[src/rtl/cordic_tanh_sched_if.sv]
// Requester and result-consumer bus of the shared cordic_tanh scheduler.
// The scheduler uses the slave modport; the requesters and the consumer use master.
interface cordic_tanh_sched_if #(
    parameter int WI   = 8,
    parameter int WF   = 16,
    parameter int NREQ = 4,
    parameter int WR   = 2
);
    localparam int W = WI + WF;

    logic [NREQ-1:0]   iReq;
    logic [NREQ*W-1:0] iXArr;
    logic [NREQ*W-1:0] iYArr;
    logic [NREQ*W-1:0] iZArr;
    logic [NREQ-1:0]   oGnt;
    logic              oValid;
    logic              iReady;
    logic [WR-1:0]     oTag;
    logic [W-1:0]      oX;
    logic [W-1:0]      oY;
    logic [W-1:0]      oZ;
    logic              oErr;

    modport slave (
        input  iReq, iXArr, iYArr, iZArr, iReady,
        output oGnt, oValid, oTag, oX, oY, oZ, oErr
    );

    modport master (
        output iReq, iXArr, iYArr, iZArr, iReady,
        input  oGnt, oValid, oTag, oX, oY, oZ, oErr
    );
endinterface

[src/rtl/cordic_tanh_sched.sv]
// Round-robin scheduler sharing one cordic_tanh core among NREQ requesters.
// Define CORDIC_SCHED_TIMEOUT_EN to build the RUN-state watchdog (oErr aborts).
module cordic_tanh_sched #(
    parameter int WI      = 8,
    parameter int WF      = 16,
    parameter int NREQ    = 4,
    parameter int WR      = 2,
    parameter int TIMEOUT = 63
) (
    input  logic                iClk,
    input  logic                iRst,
    cordic_tanh_sched_if.slave  bus,
    output logic                oBusy,
    output logic                oCoreRst,
    output logic                oCoreStart,
    output logic [WI+WF-1:0]    oCoreX,
    output logic [WI+WF-1:0]    oCoreY,
    output logic [WI+WF-1:0]    oCoreZ,
    input  logic [WI+WF-1:0]    iCoreX,
    input  logic [WI+WF-1:0]    iCoreY,
    input  logic [WI+WF-1:0]    iCoreZ,
    input  logic                iCoreDone
);
    localparam int W = WI + WF;

    typedef enum logic [2:0] {
        S_IDLE,
        S_CLR,
        S_LAUNCH,
        S_RUN,
        S_OUT
    } state_t;

    state_t          state_q, state_d;
    logic [WR-1:0]   ptr_q;
    logic [WR-1:0]   tag_q;
    logic [W-1:0]    arg_x_q, arg_y_q, arg_z_q;
    logic [W-1:0]    res_x_q, res_y_q, res_z_q;
    logic            valid_q;
    logic            core_rst_q;
    logic            start_q;

    logic [W-1:0]    lane_x [NREQ];
    logic [W-1:0]    lane_y [NREQ];
    logic [W-1:0]    lane_z [NREQ];
    logic [WR:0]     cand_sum [NREQ];
    logic [WR-1:0]   cand_idx [NREQ];
    logic [NREQ-1:0] cand_req;
    logic [NREQ-1:0] gnt_vec;
    logic            pick_any;
    logic [WR-1:0]   pick_idx;
    logic [WR-1:0]   ptr_next;
    logic            grant_fire;
    logic            done_fire;
    logic            wd_expire;
    logic            xfer;

    // Candidate k is the requester k places after the pointer, wrapped modulo NREQ.
    for (genvar gi = 0; gi < NREQ; gi++) begin : g_lane
        assign lane_x[gi]   = bus.iXArr[gi*W +: W];
        assign lane_y[gi]   = bus.iYArr[gi*W +: W];
        assign lane_z[gi]   = bus.iZArr[gi*W +: W];
        assign cand_sum[gi] = {1'b0, ptr_q} + (WR+1)'(gi);
        assign cand_idx[gi] = (cand_sum[gi] >= (WR+1)'(NREQ))
                            ? WR'(cand_sum[gi] - (WR+1)'(NREQ))
                            : cand_sum[gi][WR-1:0];
        assign cand_req[gi] = bus.iReq[cand_idx[gi]];
        assign gnt_vec[gi]  = grant_fire && (pick_idx == WR'(gi));
    end

    always_comb begin
        pick_any = 1'b0;
        pick_idx = '0;
        for (int i = NREQ - 1; i >= 0; i--) begin
            if (cand_req[i]) begin
                pick_any = 1'b1;
                pick_idx = cand_idx[i];
            end
        end
    end

    assign ptr_next   = (pick_idx == WR'(NREQ - 1)) ? '0 : pick_idx + WR'(1);
    assign grant_fire = (state_q == S_IDLE) && pick_any;
    assign done_fire  = (state_q == S_RUN) && iCoreDone;
    assign xfer       = (state_q == S_OUT) && valid_q && bus.iReady;

`ifdef CORDIC_SCHED_TIMEOUT_EN
    localparam int WDW = $clog2(TIMEOUT + 1);

    logic [WDW-1:0] wd_q;
    logic           err_q;

    assign wd_expire = (state_q == S_RUN) && !iCoreDone && (wd_q == WDW'(TIMEOUT - 1));

    always_ff @(posedge iClk or posedge iRst) begin
        if (iRst) begin
            wd_q  <= '0;
            err_q <= 1'b0;
        end else begin
            if (state_q == S_LAUNCH) begin
                wd_q <= '0;
            end else if (state_q == S_RUN) begin
                wd_q <= wd_q + WDW'(1);
            end
            if (done_fire) begin
                err_q <= 1'b0;
            end else if (wd_expire) begin
                err_q <= 1'b1;
            end
        end
    end

    assign bus.oErr = err_q;
`else
    // No watchdog hardware; RUN waits for the core indefinitely.
    if (TIMEOUT > 0) begin : g_no_watchdog
    end
    assign wd_expire = 1'b0;
    assign bus.oErr  = 1'b0;
`endif

    always_comb begin
        state_d = state_q;
        case (state_q)
            S_IDLE:   if (pick_any) state_d = S_CLR;
            S_CLR:    state_d = S_LAUNCH;
            S_LAUNCH: state_d = S_RUN;
            S_RUN:    if (done_fire || wd_expire) state_d = S_OUT;
            S_OUT:    if (xfer) state_d = S_IDLE;
            default:  state_d = S_IDLE;
        endcase
    end

    // Core reset and start are decoded from the next state so each is a clean flop output.
    always_ff @(posedge iClk or posedge iRst) begin
        if (iRst) begin
            state_q    <= S_IDLE;
            ptr_q      <= '0;
            tag_q      <= '0;
            arg_x_q    <= '0;
            arg_y_q    <= '0;
            arg_z_q    <= '0;
            res_x_q    <= '0;
            res_y_q    <= '0;
            res_z_q    <= '0;
            valid_q    <= 1'b0;
            core_rst_q <= 1'b0;
            start_q    <= 1'b0;
        end else begin
            state_q    <= state_d;
            core_rst_q <= (state_d == S_CLR);
            start_q    <= (state_d == S_LAUNCH);
            if (grant_fire) begin
                arg_x_q <= lane_x[pick_idx];
                arg_y_q <= lane_y[pick_idx];
                arg_z_q <= lane_z[pick_idx];
                tag_q   <= pick_idx;
                ptr_q   <= ptr_next;
            end
            if (done_fire) begin
                res_x_q <= iCoreX;
                res_y_q <= iCoreY;
                res_z_q <= iCoreZ;
                valid_q <= 1'b1;
            end else if (wd_expire) begin
                res_x_q <= '0;
                res_y_q <= '0;
                res_z_q <= '0;
                valid_q <= 1'b1;
            end else if (xfer) begin
                valid_q <= 1'b0;
            end
        end
    end

    assign bus.oGnt   = gnt_vec;
    assign bus.oValid = valid_q;
    assign bus.oTag   = tag_q;
    assign bus.oX     = res_x_q;
    assign bus.oY     = res_y_q;
    assign bus.oZ     = res_z_q;

    assign oBusy      = (state_q != S_IDLE);
    assign oCoreRst   = iRst | core_rst_q;
    assign oCoreStart = start_q;
    assign oCoreX     = arg_x_q;
    assign oCoreY     = arg_y_q;
    assign oCoreZ     = arg_z_q;
endmodule
[src/flat_wrapper.sv]
// flat-port wrapper written by rule: the top's interface ports become plain ports
module cordic_tanh_sched_flat 
#(
    parameter int WI      = 8,
    parameter int WF      = 16,
    parameter int NREQ    = 4,
    parameter int WR      = 2,
    parameter int TIMEOUT = 63
)
  (iClk, iRst, oBusy, oCoreRst, oCoreStart, oCoreX, oCoreY, oCoreZ, iCoreX, iCoreY, iCoreZ, iCoreDone, bus_iReq, bus_iXArr, bus_iYArr, bus_iZArr, bus_iReady, bus_oGnt, bus_oValid, bus_oTag, bus_oX, bus_oY, bus_oZ, bus_oErr);
  cordic_tanh_sched_if #(.WI(WI), .WF(WF), .NREQ(NREQ), .WR(WR)) bus_i ();
  input  logic iClk;
  input  logic iRst;
  output logic oBusy;
  output logic oCoreRst;
  output logic oCoreStart;
  output logic [WI+WF-1:0] oCoreX;
  output logic [WI+WF-1:0] oCoreY;
  output logic [WI+WF-1:0] oCoreZ;
  input  logic [WI+WF-1:0] iCoreX;
  input  logic [WI+WF-1:0] iCoreY;
  input  logic [WI+WF-1:0] iCoreZ;
  input  logic iCoreDone;
  input wire logic [$bits(bus_i.iReq)-1:0] bus_iReq;
  input wire logic [$bits(bus_i.iXArr)-1:0] bus_iXArr;
  input wire logic [$bits(bus_i.iYArr)-1:0] bus_iYArr;
  input wire logic [$bits(bus_i.iZArr)-1:0] bus_iZArr;
  input wire logic [$bits(bus_i.iReady)-1:0] bus_iReady;
  output wire logic [$bits(bus_i.oGnt)-1:0] bus_oGnt;
  output wire logic [$bits(bus_i.oValid)-1:0] bus_oValid;
  output wire logic [$bits(bus_i.oTag)-1:0] bus_oTag;
  output wire logic [$bits(bus_i.oX)-1:0] bus_oX;
  output wire logic [$bits(bus_i.oY)-1:0] bus_oY;
  output wire logic [$bits(bus_i.oZ)-1:0] bus_oZ;
  output wire logic [$bits(bus_i.oErr)-1:0] bus_oErr;
  assign bus_i.iReq = bus_iReq;
  assign bus_i.iXArr = bus_iXArr;
  assign bus_i.iYArr = bus_iYArr;
  assign bus_i.iZArr = bus_iZArr;
  assign bus_i.iReady = bus_iReady;
  assign bus_oGnt = bus_i.oGnt;
  assign bus_oValid = bus_i.oValid;
  assign bus_oTag = bus_i.oTag;
  assign bus_oX = bus_i.oX;
  assign bus_oY = bus_i.oY;
  assign bus_oZ = bus_i.oZ;
  assign bus_oErr = bus_i.oErr;
  cordic_tanh_sched #(.WI(WI), .WF(WF), .NREQ(NREQ), .WR(WR), .TIMEOUT(TIMEOUT)) u_core (.iClk(iClk), .iRst(iRst), .bus(bus_i), .oBusy(oBusy), .oCoreRst(oCoreRst), .oCoreStart(oCoreStart), .oCoreX(oCoreX), .oCoreY(oCoreY), .oCoreZ(oCoreZ), .iCoreX(iCoreX), .iCoreY(iCoreY), .iCoreZ(iCoreZ), .iCoreDone(iCoreDone));
endmodule
[config.mk]
export PLATFORM = ihp-sg13g2
export DESIGN_NAME = cordic_tanh_sched_flat
export DESIGN_NICKNAME = d
export VERILOG_FILES = /design/src/rtl/cordic_tanh_sched_if.sv /design/src/rtl/cordic_tanh_sched.sv /design/src/flat_wrapper.sv
export SDC_FILE = /design/constraint.sdc
export NUM_CORES = 1
export LEC_CHECK = 0
export ABC_AREA = 0
export BUFFER_PORTS_ARGS = -buffer_cell sg13g2_buf_2
export CAP_MARGIN = 5
export CORE_MARGIN = 20
export CORE_UTILIZATION = 30
export CTS_CLUSTER_DIAMETER = 120
export DETAILED_ROUTE_END_ITERATION = 16
export GPL_TIMING_DRIVEN = 0
export SLEW_MARGIN = 20
export SYNTH_ARGS = -nofsm -noshare
export SYNTH_HDL_FRONTEND = slang
export SYNTH_SLANG_ARGS = --single-unit
export TNS_END_PERCENT = 1
[constraint.sdc]
create_clock -name iClk -period 5 [get_ports iClk]
set_input_delay 1 -clock iClk [delete_from_list [all_inputs] [get_ports iClk]]
set_output_delay 1 -clock iClk [all_outputs]
set_load 0.02 [all_outputs]
==> flow_summary.toml, run 1 <==
[synth]
synthCells = 894
synth_ff_type = "dfrbpq_1"
syn-num-nets = 1262
ys_seq_elements = 154
seq_area_frac_synth = 0.455
synthSimpleGateAreaFrac = 0.0793
synth_comb_area_leader = "compound AO/OA/AOI/OAI gates"
yosysTopAreaCellShare = 0.455
synthMuxAreaShare = 0.0787
synth_cell_types = 28
yosysTopAreaCell = "dfrbpq_1"
synthTopCellsByArea = "dfrbpq_1 45%, mux2_1 7.9%, buf_8 7.0%, a221oi_1 6.4%, and3_1 5.6%"
avgSynthCellArea_um2 = 18.6
synthXorXnorAreaFrac = 0
syn_area_mm2 = 0.0166
yosys_warnings = 1
synth_compound_area_frac = 0.218

[cells_and_area]
n_fill_cell = 3353
antenna_cells = 0
syn_to_final_growth_pct = 42.2
multi_input_area_mm2 = 0.00624
final_util = 0.436
num-nets-final = 1937
fin_area_mm2 = 0.0236
ff_latch_area_mm2 = 0.00754
drive_above_1_share = 0.451

[place]
port_buffers = 518
routabilityCongestion = 0.656
placed_cell_area_mm2 = 0.0221
hpwl_um = 53600

[global_routing]
grt_max_degree = 17
grt_first_pass_wirelength_um = 87400
grt_pass1_vias = 9947
antenna_found_initial = 0
overflow = 0
track_usage = 0.106

[floorplanning]
core-area_mm2 = 0.0541
die_area_mm2 = 0.0757
die_w_um = 275
dieHeight_um = 275
num_rows = 61
tap_cells = 0
initial_core_util = 0.307
io_pins = 523

[route]
via_count = 9448
drtIter0Drc = 509
metal3_wirelength_um = 31200
wl_per_cell_um = 40.3
drc = 0
viasPerCell = 6.01
wl_metal4_um = 1740
wl_metal2_um = 30400
ant_nets = 0
dr.pass1.iters = 5
routed_wl_um = 63400

[clock_tree]
clockBufferDepth = 3
clockRootBuffer = "buf_8"
cts.sinks = 154
cts_setup_buffers = 0
ctsResizeCount = 0
ctsHtreeMaxLevel = 5
path_clk_slew_ns = 0.03
cts_tree = "built"
cts_hold_buf = 0
clock_latency_ns = 0.37
cts_buffers = 49

[sta]
hold_violations = 0
min_period_over_period = 0.867
period_minus_slack_ns = 4.34
finalClockSkew_ns = 0.00913
fmax_ghz = 0.231
tightestPinTransition_ns = 0.536
max-slew-margin-rel = 0.786
timing.hold.ws_ns = 0.288
rsz0062_at_grt = "false"
drv_fanout = 1
finalSetupViolations = 0
drv_slew = 0

[setup_path]
cp-end-kind = "output port"
cp.arrival_ns = 3.34
required_ns = 4.00
start_kind = "input port"
critical_path_class = "input port to output port"
crit_fanout = 8

[power_and_ir_drop]
powerDensity_mw_per_mm2 = 296
peakVddDrop_uv = 2360
p_leak_nw = 2090
power.share.clock = 0.204
power.switching_w = 0.00221
swShare = 0.316
intPower_w = 0.00477
pwr-share-comb = 0.408
seq_power_share = 0.389
fin_total_pwr_w = 0.00699

[outcome]
violations = "fanout limit"
status = "finished, violations left"

[job]
maxCapViolations = 0

[hold_path]
hold_path_class = "register to register"
==> registers in the layout (all words and copies together), names as in the netlist <==
register           count
u_core.bus.oX         24
u_core.bus.oY         24
u_core.bus.oZ         24
u_core.oCoreX         24
u_core.oCoreY         24
u_core.oCoreZ         24
u_core.state_q         3
u_core.bus.oTag        2
u_core.ptr_q           2
u_core.bus.oValid      1
u_core.core_rst_q      1
u_core.oCoreStart      1
==> power by group through the flow <==
stage	Clock (W)	Sequential, W	Combinational (W)
6_report	0.00142	0.00271	0.00285
5_1_grt	0.00150	0.00275	0.00306
4_1_cts	0.00144	0.00271	0.00287
3_5_place_dp	0	0.00272	0.00286
3_3_place_gp	0	0.00272	0.00270
2_1_floorplan	0	0.00304	0.00136
==> placed cells by master, fill, tap and decap left out, types with 14 or more instances in the layout <==
cell	instances
dfrbpq_1	154
buf_4	14
buf_16	27
inv_1	158
o21ai_1	81
buf_8	82
a22oi_1	74
a21oi_2	50
a21oi_1	32
mux2_1	72
a221oi_1	73
buf_1	108
and3_1	73
buf_2	530
==> cells by family after synthesis <==
family                 after synthesis
other                                1
and+or+nand+nor                    117
DFF                                154
AOI/OAI and AO/OA                  310
buffers and inverters              240
muxes                               72
==> path summary, 6_finish.rpt <==
check	start	endpoint	slack [ns]	depth (start not counted)
worst max register to register	u_core.ptr_q[1]$_DFFE_PP0P_	u_core.oCoreY[3]$_DFFE_PP0P_	2.40	13
worst max-delay path	bus_iReq[2]	bus_oGnt[2]	0.66	12
worst min register to register	u_core.bus.oTag[1]$_DFFE_PP0P_	u_core.bus.oTag[1]$_DFFE_PP0P_	0.29	2
min in group asynchronous	iRst	u_core.oCoreZ[7]$_DFFE_PP0P_	1.21	4
max in group asynchronous	iRst	u_core.oCoreX[14]$_DFFE_PP0P_	3.10	6
worst min-delay path	u_core.bus.oTag[1]$_DFFE_PP0P_	u_core.bus.oTag[1]$_DFFE_PP0P_	0.29	2
==> metrics by stage <==
step                      TNS, ns  instances  setup WS [ns]
after floorplan                 0        894           1.17
after global placement     -15.68       1412         -0.187
after detailed placement        0       1518          0.624
after CTS                       0       1573          0.612
after global routing            0       1573          0.475
final                           0       1573          0.664
==> routing by layer <==
metal / GRT usage / up-vias / share of wire
Metal5: 0 / - / 0
Metal4: 0.00327 / 0 / 0.027
Metal3: 0.187 / 230 / 0.49
Metal2: 0.238 / 4545 / 0.48
Metal1: - / 4673 / -
==> Yosys cell counts, types with 8 or more instances <==
| cell type | count |
|---|---|
| dfrbpq_1 | 154 |
| inv_1 | 152 |
| o21ai_1 | 81 |
| a22oi_1 | 74 |
| a221oi_1 | 73 |
| and3_1 | 73 |
| mux2_1 | 72 |
| a21oi_2 | 50 |
| buf_8 | 49 |
| a21oi_1 | 32 |
| buf_4 | 14 |
| buf_2 | 12 |
| buf_16 | 11 |
| nor2_1 | 10 |
| nand2_1 | 8 |
==> area by class of cell <==
class	instances	area share
tie	1	0.000307
sequential	154	0.320
clock buffer	49	0.0637
multi-input combinational	499	0.264
clock inverter	6	0.00138
inverter	152	0.0351
timing repair buffer	624	0.232
buffer	88	0.0839
==> worst max-delay path, stage by stage <==
cell and delay (ns):
buf_2 0.07, inv_1 0.08, a221oi_1 0.22, buf_8 0.14, buf_1 0.43, buf_16 0.20
buf_1 0.34, buf_16 0.17, buf_1 0.24, nand2_2 0.17, nor3_1 0.13, buf_2 0.15
(Power assumes the default switching activity.)
==> run 2: changes to the inputs <==
CORE_UTILIZATION = 48   (was 30)
PLACE_DENSITY = 0.83   (was default)
==> flow_summary.toml, run 2 (same netlist as run 1, synthesis figures left out) <==
[outcome]
status = "finished, violations left"
violations = "fanout limit"

[setup_path]
slowest_delay_ns = 0.39
critical_path_class = "input port to output port"
cp_top_family = "buffers and inverters"
cp-end-kind = "output port"
crit_fanout = 8
reg2reg_depth = 13
start_kind = "input port"
critPathLaunch = "bus_iReq[2]"
required_ns = 4.00
cp.arrival_ns = 2.91
crit_path_top_delay_cell = "buf_1"
cp_num_cells = 11
path_cells = "buf_2 -> inv_1 -> a221oi_1 -> buf_8 -> buf_1 -> buf_16 -> buf_1 -> buf_16 -> nand2_2 -> nor3_1 -> buf_2"
worstSetupEndpoint = "bus_oGnt[2]"
r2r_start = "u_core.ptr_q[1]$_DFFE_PP0P_"
r2r_setup_slack_ns = 2.38
rr_endpoint = "u_core.oCoreX[10]$_DFFE_PP0P_"
critPathBufInv = 8

[hold_path]
holdPathStages = 2
hold_path_class = "register to register"

[floorplanning]
die_area_mm2 = 0.0511
core-area_mm2 = 0.0337
dieHeight_um = 226
io_pins = 523
die_w_um = 226
tap_cells = 0
initial_core_util = 0.492
num_rows = 48

[global_routing]
track_usage = 0.150
grt_pass1_vias = 9845
grt_max_degree = 17
overflow = 0
antenna_found_initial = 0
grt_first_pass_wirelength_um = 83800

[cells_and_area]
num-nets-final = 1938
drive_above_1_share = 0.450
final_cells = 1574
final_cell_mix = "530 x buf_2, 158 x inv_1, 154 x dfrbpq_1"
antenna_cells = 0
mostFrequentLayoutCell = "buf_2"
syn_to_final_growth_pct = 42.2

[sta]
drv_slew = 0
max-slew-margin-rel = 0.804
hold_violations = 0
period_minus_slack_ns = 3.91
tns_ns = 0
min_period_over_period = 0.783
fmax_ghz = 0.255
drv_fanout = 1
tightestPinTransition_ns = 0.490
finalClockSkew_ns = 0.0137
rsz0062_at_grt = "false"
finalSetupViolations = 0

[power_and_ir_drop]
powerDensity_mw_per_mm2 = 296
swShare = 0.317
pwr-share-comb = 0.407
intPower_w = 0.00477
power.switching_w = 0.00221
power.share.clock = 0.202
peakVddDrop_uv = 6220
seq_power_share = 0.391
fin_total_pwr_w = 0.00699
p_leak_nw = 855

[clock_tree]
cts_hold_buf = 0
path_clk_slew_ns = 0.03
cts_setup_buffers = 0
cts_tree = "built"
clockRootBuffer = "buf_8"
cts.sinks = 154
clockBufferDepth = 3
clock_latency_ns = 0.38
cts_buffers = 49
ctsResizeCount = 0
ctsHtreeMaxLevel = 5

[place]
port_buffers = 518
hpwl_um = 48300
routabilityCongestion = 0.663
dp.cells = 1517

[route]
dr.pass1.iters = 5
ant_nets = 0
via_count = 9842
wl_per_cell_um = 38.2
drc = 0
drtIter0Drc = 654
routed_wl_um = 60100
viasPerCell = 6.25

[job]
maxCapViolations = 0
[run 2: cell count changes in the layout (fill, tap and decap cells not counted)]
| cell | change |
|---|---|
| buf_1 | +1 |
[run 2: stage by stage]
stage	area (um^2)	util	setup slack, ns	hold slack [ns]
final	23600	0.701	1.09	0.288
after global routing	23600	0.701	0.981	0.299
after CTS	23600	0.700	1.07	0.284
after detailed placement	22100	0.655	1.08	0.277
after global placement	21300	0.632	0.0721	0.272
after floorplan	16600	-	1.17	0.266
[run 2: power groups by stage]
| stage | clock network (W) | logic (W) | registers, W |
|---|---|---|---|
| 2_1_floorplan | 0 | 0.00136 | 0.00304 |
| 3_3_place_gp | 0 | 0.00262 | 0.00272 |
| 3_5_place_dp | 0 | 0.00279 | 0.00272 |
| 4_1_cts | 0.00141 | 0.00281 | 0.00273 |
| 5_1_grt | 0.00148 | 0.00302 | 0.00277 |
| 6_report | 0.00141 | 0.00284 | 0.00273 |
[run 2: worst min-delay path by stage]
stage / from / end
floorplan: u_core.state_q[2]$_DFF_PP0_ / u_core.state_q[1]$_DFF_PP0_
global placement: u_core.bus.oTag[1]$_DFFE_PP0P_ / u_core.bus.oTag[1]$_DFFE_PP0P_
detailed placement: u_core.bus.oTag[0]$_DFFE_PP0P_ / u_core.bus.oTag[0]$_DFFE_PP0P_
CTS: u_core.bus.oTag[0]$_DFFE_PP0P_ / u_core.bus.oTag[0]$_DFFE_PP0P_
global route: u_core.bus.oTag[0]$_DFFE_PP0P_ / u_core.bus.oTag[0]$_DFFE_PP0P_
finish: u_core.bus.oTag[0]$_DFFE_PP0P_ / u_core.bus.oTag[0]$_DFFE_PP0P_
[run 2: routing by layer]
metal   vias to the layer above  part of all wire  wire, um  track usage
Metal1                     4672                 -         -            -
Metal2                     4736              0.47     28500        0.355
Metal3                      432              0.48     28600        0.251
Metal4                        2             0.050      2980      0.00747
Metal5                        -          0.000050         3            0
[run 2: worst min-delay path, stage by stage, from the launching register on]
cell and delay [ns]:
dfrbpq_1 0.18, nand2_1 0.04, o21ai_1 0.04
[run 2: cell type report]
cell class              count  area (um^2)
plain buffers              88         1980
clock buffers              49         1500
clock inverters             6         32.7
fillers                  1551        10100
inverters                 152          827
multi-input cells         499         6240
flip-flops and latches    154         7540
tie cells                   1         7.26
repair buffers            625         5480
==> run 3: changes to the inputs <==
ABC_AREA = 1   (was 0)
CORE_UTILIZATION = 47   (was 48)
clock period = 3.8 ns   (was 5 ns; I/O delays follow)
==> flow_summary.toml, run 3 <==
[setup_path]
cp-end-kind = "output port"
start_kind = "register"
cp_top_family = "buffers and inverters"
crit_path_top_delay_cell = "buf_1"
r2r_start = "u_core.ptr_q[0]$_DFFE_PP0P_"
crit_fanout = 8
slowest_delay_ns = 0.24
crit_top_cell = "buf_1"
rr_endpoint = "u_core.oCoreY[22]$_DFFE_PP0P_"
critical_path_class = "register to output port"
r2r_setup_slack_ns = 1.44
required_ns = 3.04
reg2reg_depth = 20
cp.arrival_ns = 2.46
path_cells = "buf_8 -> buf_1 -> nand2_1 -> nand2_2 -> nand2_2 -> inv_1 -> a21oi_1 -> buf_2 -> buf_1 -> inv_1 -> buf_2 -> buf_1 -> buf_1 -> buf_1 -> nor3_1 -> buf_2"
critPathBufInv = 11

[sta]
period_minus_slack_ns = 3.22
fmax_ghz = 0.311
finalSetupViolations = 0
drv_fanout = 1
tightestPinTransition_ns = 0.331
rsz0062_at_grt = "false"
tns_ns = 0
hold_violations = 0
min_period_over_period = 0.847
timing.hold.ws_ns = 0.304
drv_slew = 0
max-slew-margin-rel = 0.868
finalClockSkew_ns = 0.0216

[cells_and_area]
syn_to_final_growth_pct = 45.5
mostFrequentLayoutCell = "buf_2"
drive_above_1_share = 0.380
final_util = 0.698
final_cells = 1665
antenna_cells = 0
n_fill_cell = 1548
multi_input_area_mm2 = 0.00693
ff_latch_area_mm2 = 0.00754
num-nets-final = 2029
final_cell_mix = "544 x buf_2, 188 x nand3_1, 154 x dfrbpq_1"

[clock_tree]
path_clk_slew_ns = 0.03
clockRootBuffer = "buf_8"
cts_buffers = 49
clock_latency_ns = 0.38
ctsHtreeMaxLevel = 5
ctsResizeCount = 0
cts.sinks = 154
cts_tree = "built"
clockBufferDepth = 3
cts_setup_buffers = 0
cts_hold_buf = 0

[global_routing]
grt_first_pass_wirelength_um = 85100
grt_pass1_vias = 9998
overflow = 0
grt_max_degree = 17
antenna_found_initial = 0
track_usage = 0.162

[route]
drtIter0Drc = 660
drc = 0
dr.pass1.iters = 5
ant_nets = 0
viasPerCell = 5.99
wl_per_cell_um = 36.7
via_count = 9976
routed_wl_um = 61100

[floorplanning]
core-area_mm2 = 0.0321
die_area_mm2 = 0.0488
num_rows = 47
initial_core_util = 0.480
tap_cells = 0
die_w_um = 221
dieHeight_um = 221
io_pins = 523

[synth]
synth_most_common_cell = "nand3_1"
yosys_warnings = 1
avgSynthCellArea_um2 = 15.6
synth_cell_types = 24
yosysTopAreaCell = "dfrbpq_1"
synthCells = 987
ys_seq_elements = 154
synthTopCellsByArea = "dfrbpq_1 49%, nand3_1 11%, mux2_1 8.5%, nand2_1 6.4%, nor2_1 5.9%"
yosysTopAreaCellShare = 0.491
synth_ff_type = "dfrbpq_1"
yosys-top-cells-count = "188 x nand3_1, 154 x dfrbpq_1, 135 x nand2_1"
syn_area_mm2 = 0.0154
syn-num-nets = 1355
seq_area_frac_synth = 0.491

[outcome]
violations = "fanout limit"
status = "finished, violations left"

[place]
routabilityCongestion = 0.655
port_buffers = 521
hpwl_um = 49900
dp.cells = 1610

[hold_path]
hold_start = "u_core.state_q[2]$_DFF_PP0_"
min_to = "u_core.oCoreStart$_DFF_PP0_"
hold_path_class = "register to register"
holdPathStages = 1

[job]
maxCapViolations = 0
## run 3: how the worst max path moves through the flow
stage	start	endpoint	slack (ns)	depth (start not counted)
3_5_place_dp	bus_iReq[2]	bus_oGnt[0]	0.59	16
5_1_grt	u_core.ptr_q[0]$_DFFE_PP0P_	bus_oGnt[0]	0.36	16
2_1_floorplan	iRst	oCoreRst	0.74	2
6_report	u_core.ptr_q[0]$_DFFE_PP0P_	bus_oGnt[0]	0.58	16
3_3_place_gp	iRst	oCoreRst	0.29	4
4_1_cts	u_core.ptr_q[0]$_DFFE_PP0P_	bus_oGnt[0]	0.55	16
## run 3: area by class of cell
type	count	share of cell area
buffer	77	0.0350
tie	1	0.000324
clock buffer	49	0.0672
timing repair buffer	623	0.244
multi-input combinational	736	0.310
clock inverter	6	0.00146
inverter	19	0.00511
sequential	154	0.337
## run 3: cells by family (layout without fill, tap and decap cells)
group                  Yosys count  count (layout)  synth area share
AND/OR/NAND/NOR                604             604             0.329
flip-flops                     154             154             0.491
buffers and inverters           96             774            0.0583
multiplexers                    72              72            0.0849
AO/OA/AOI/OAI                   58              58            0.0344
XOR/XNOR                         2               2           0.00189
other                            1               1          0.000472
## run 3: metal layers
layer   share of wire  GRT usage  vias to the layer above  routed length, um
Metal3           0.47      0.263                      456              28400
Metal5         0.0012          0                        -                 75
Metal2           0.48      0.390                     4736              29200
Metal1              -          -                     4774                  -
Metal4          0.055    0.00927                       10               3380
## run 3: per-stage QoR
step,setup slack [ns],instance area (um^2)
after global routing,0.365,22400
final,0.581,22400
after CTS,0.547,22400
after floorplan,0.741,15400
after global placement,0.293,20100
after detailed placement,0.592,20800
Power of run 3 is left out: the tool's default activity adds up to more than one toggle a clock period on the data nets, which glitch-free logic cannot reach.
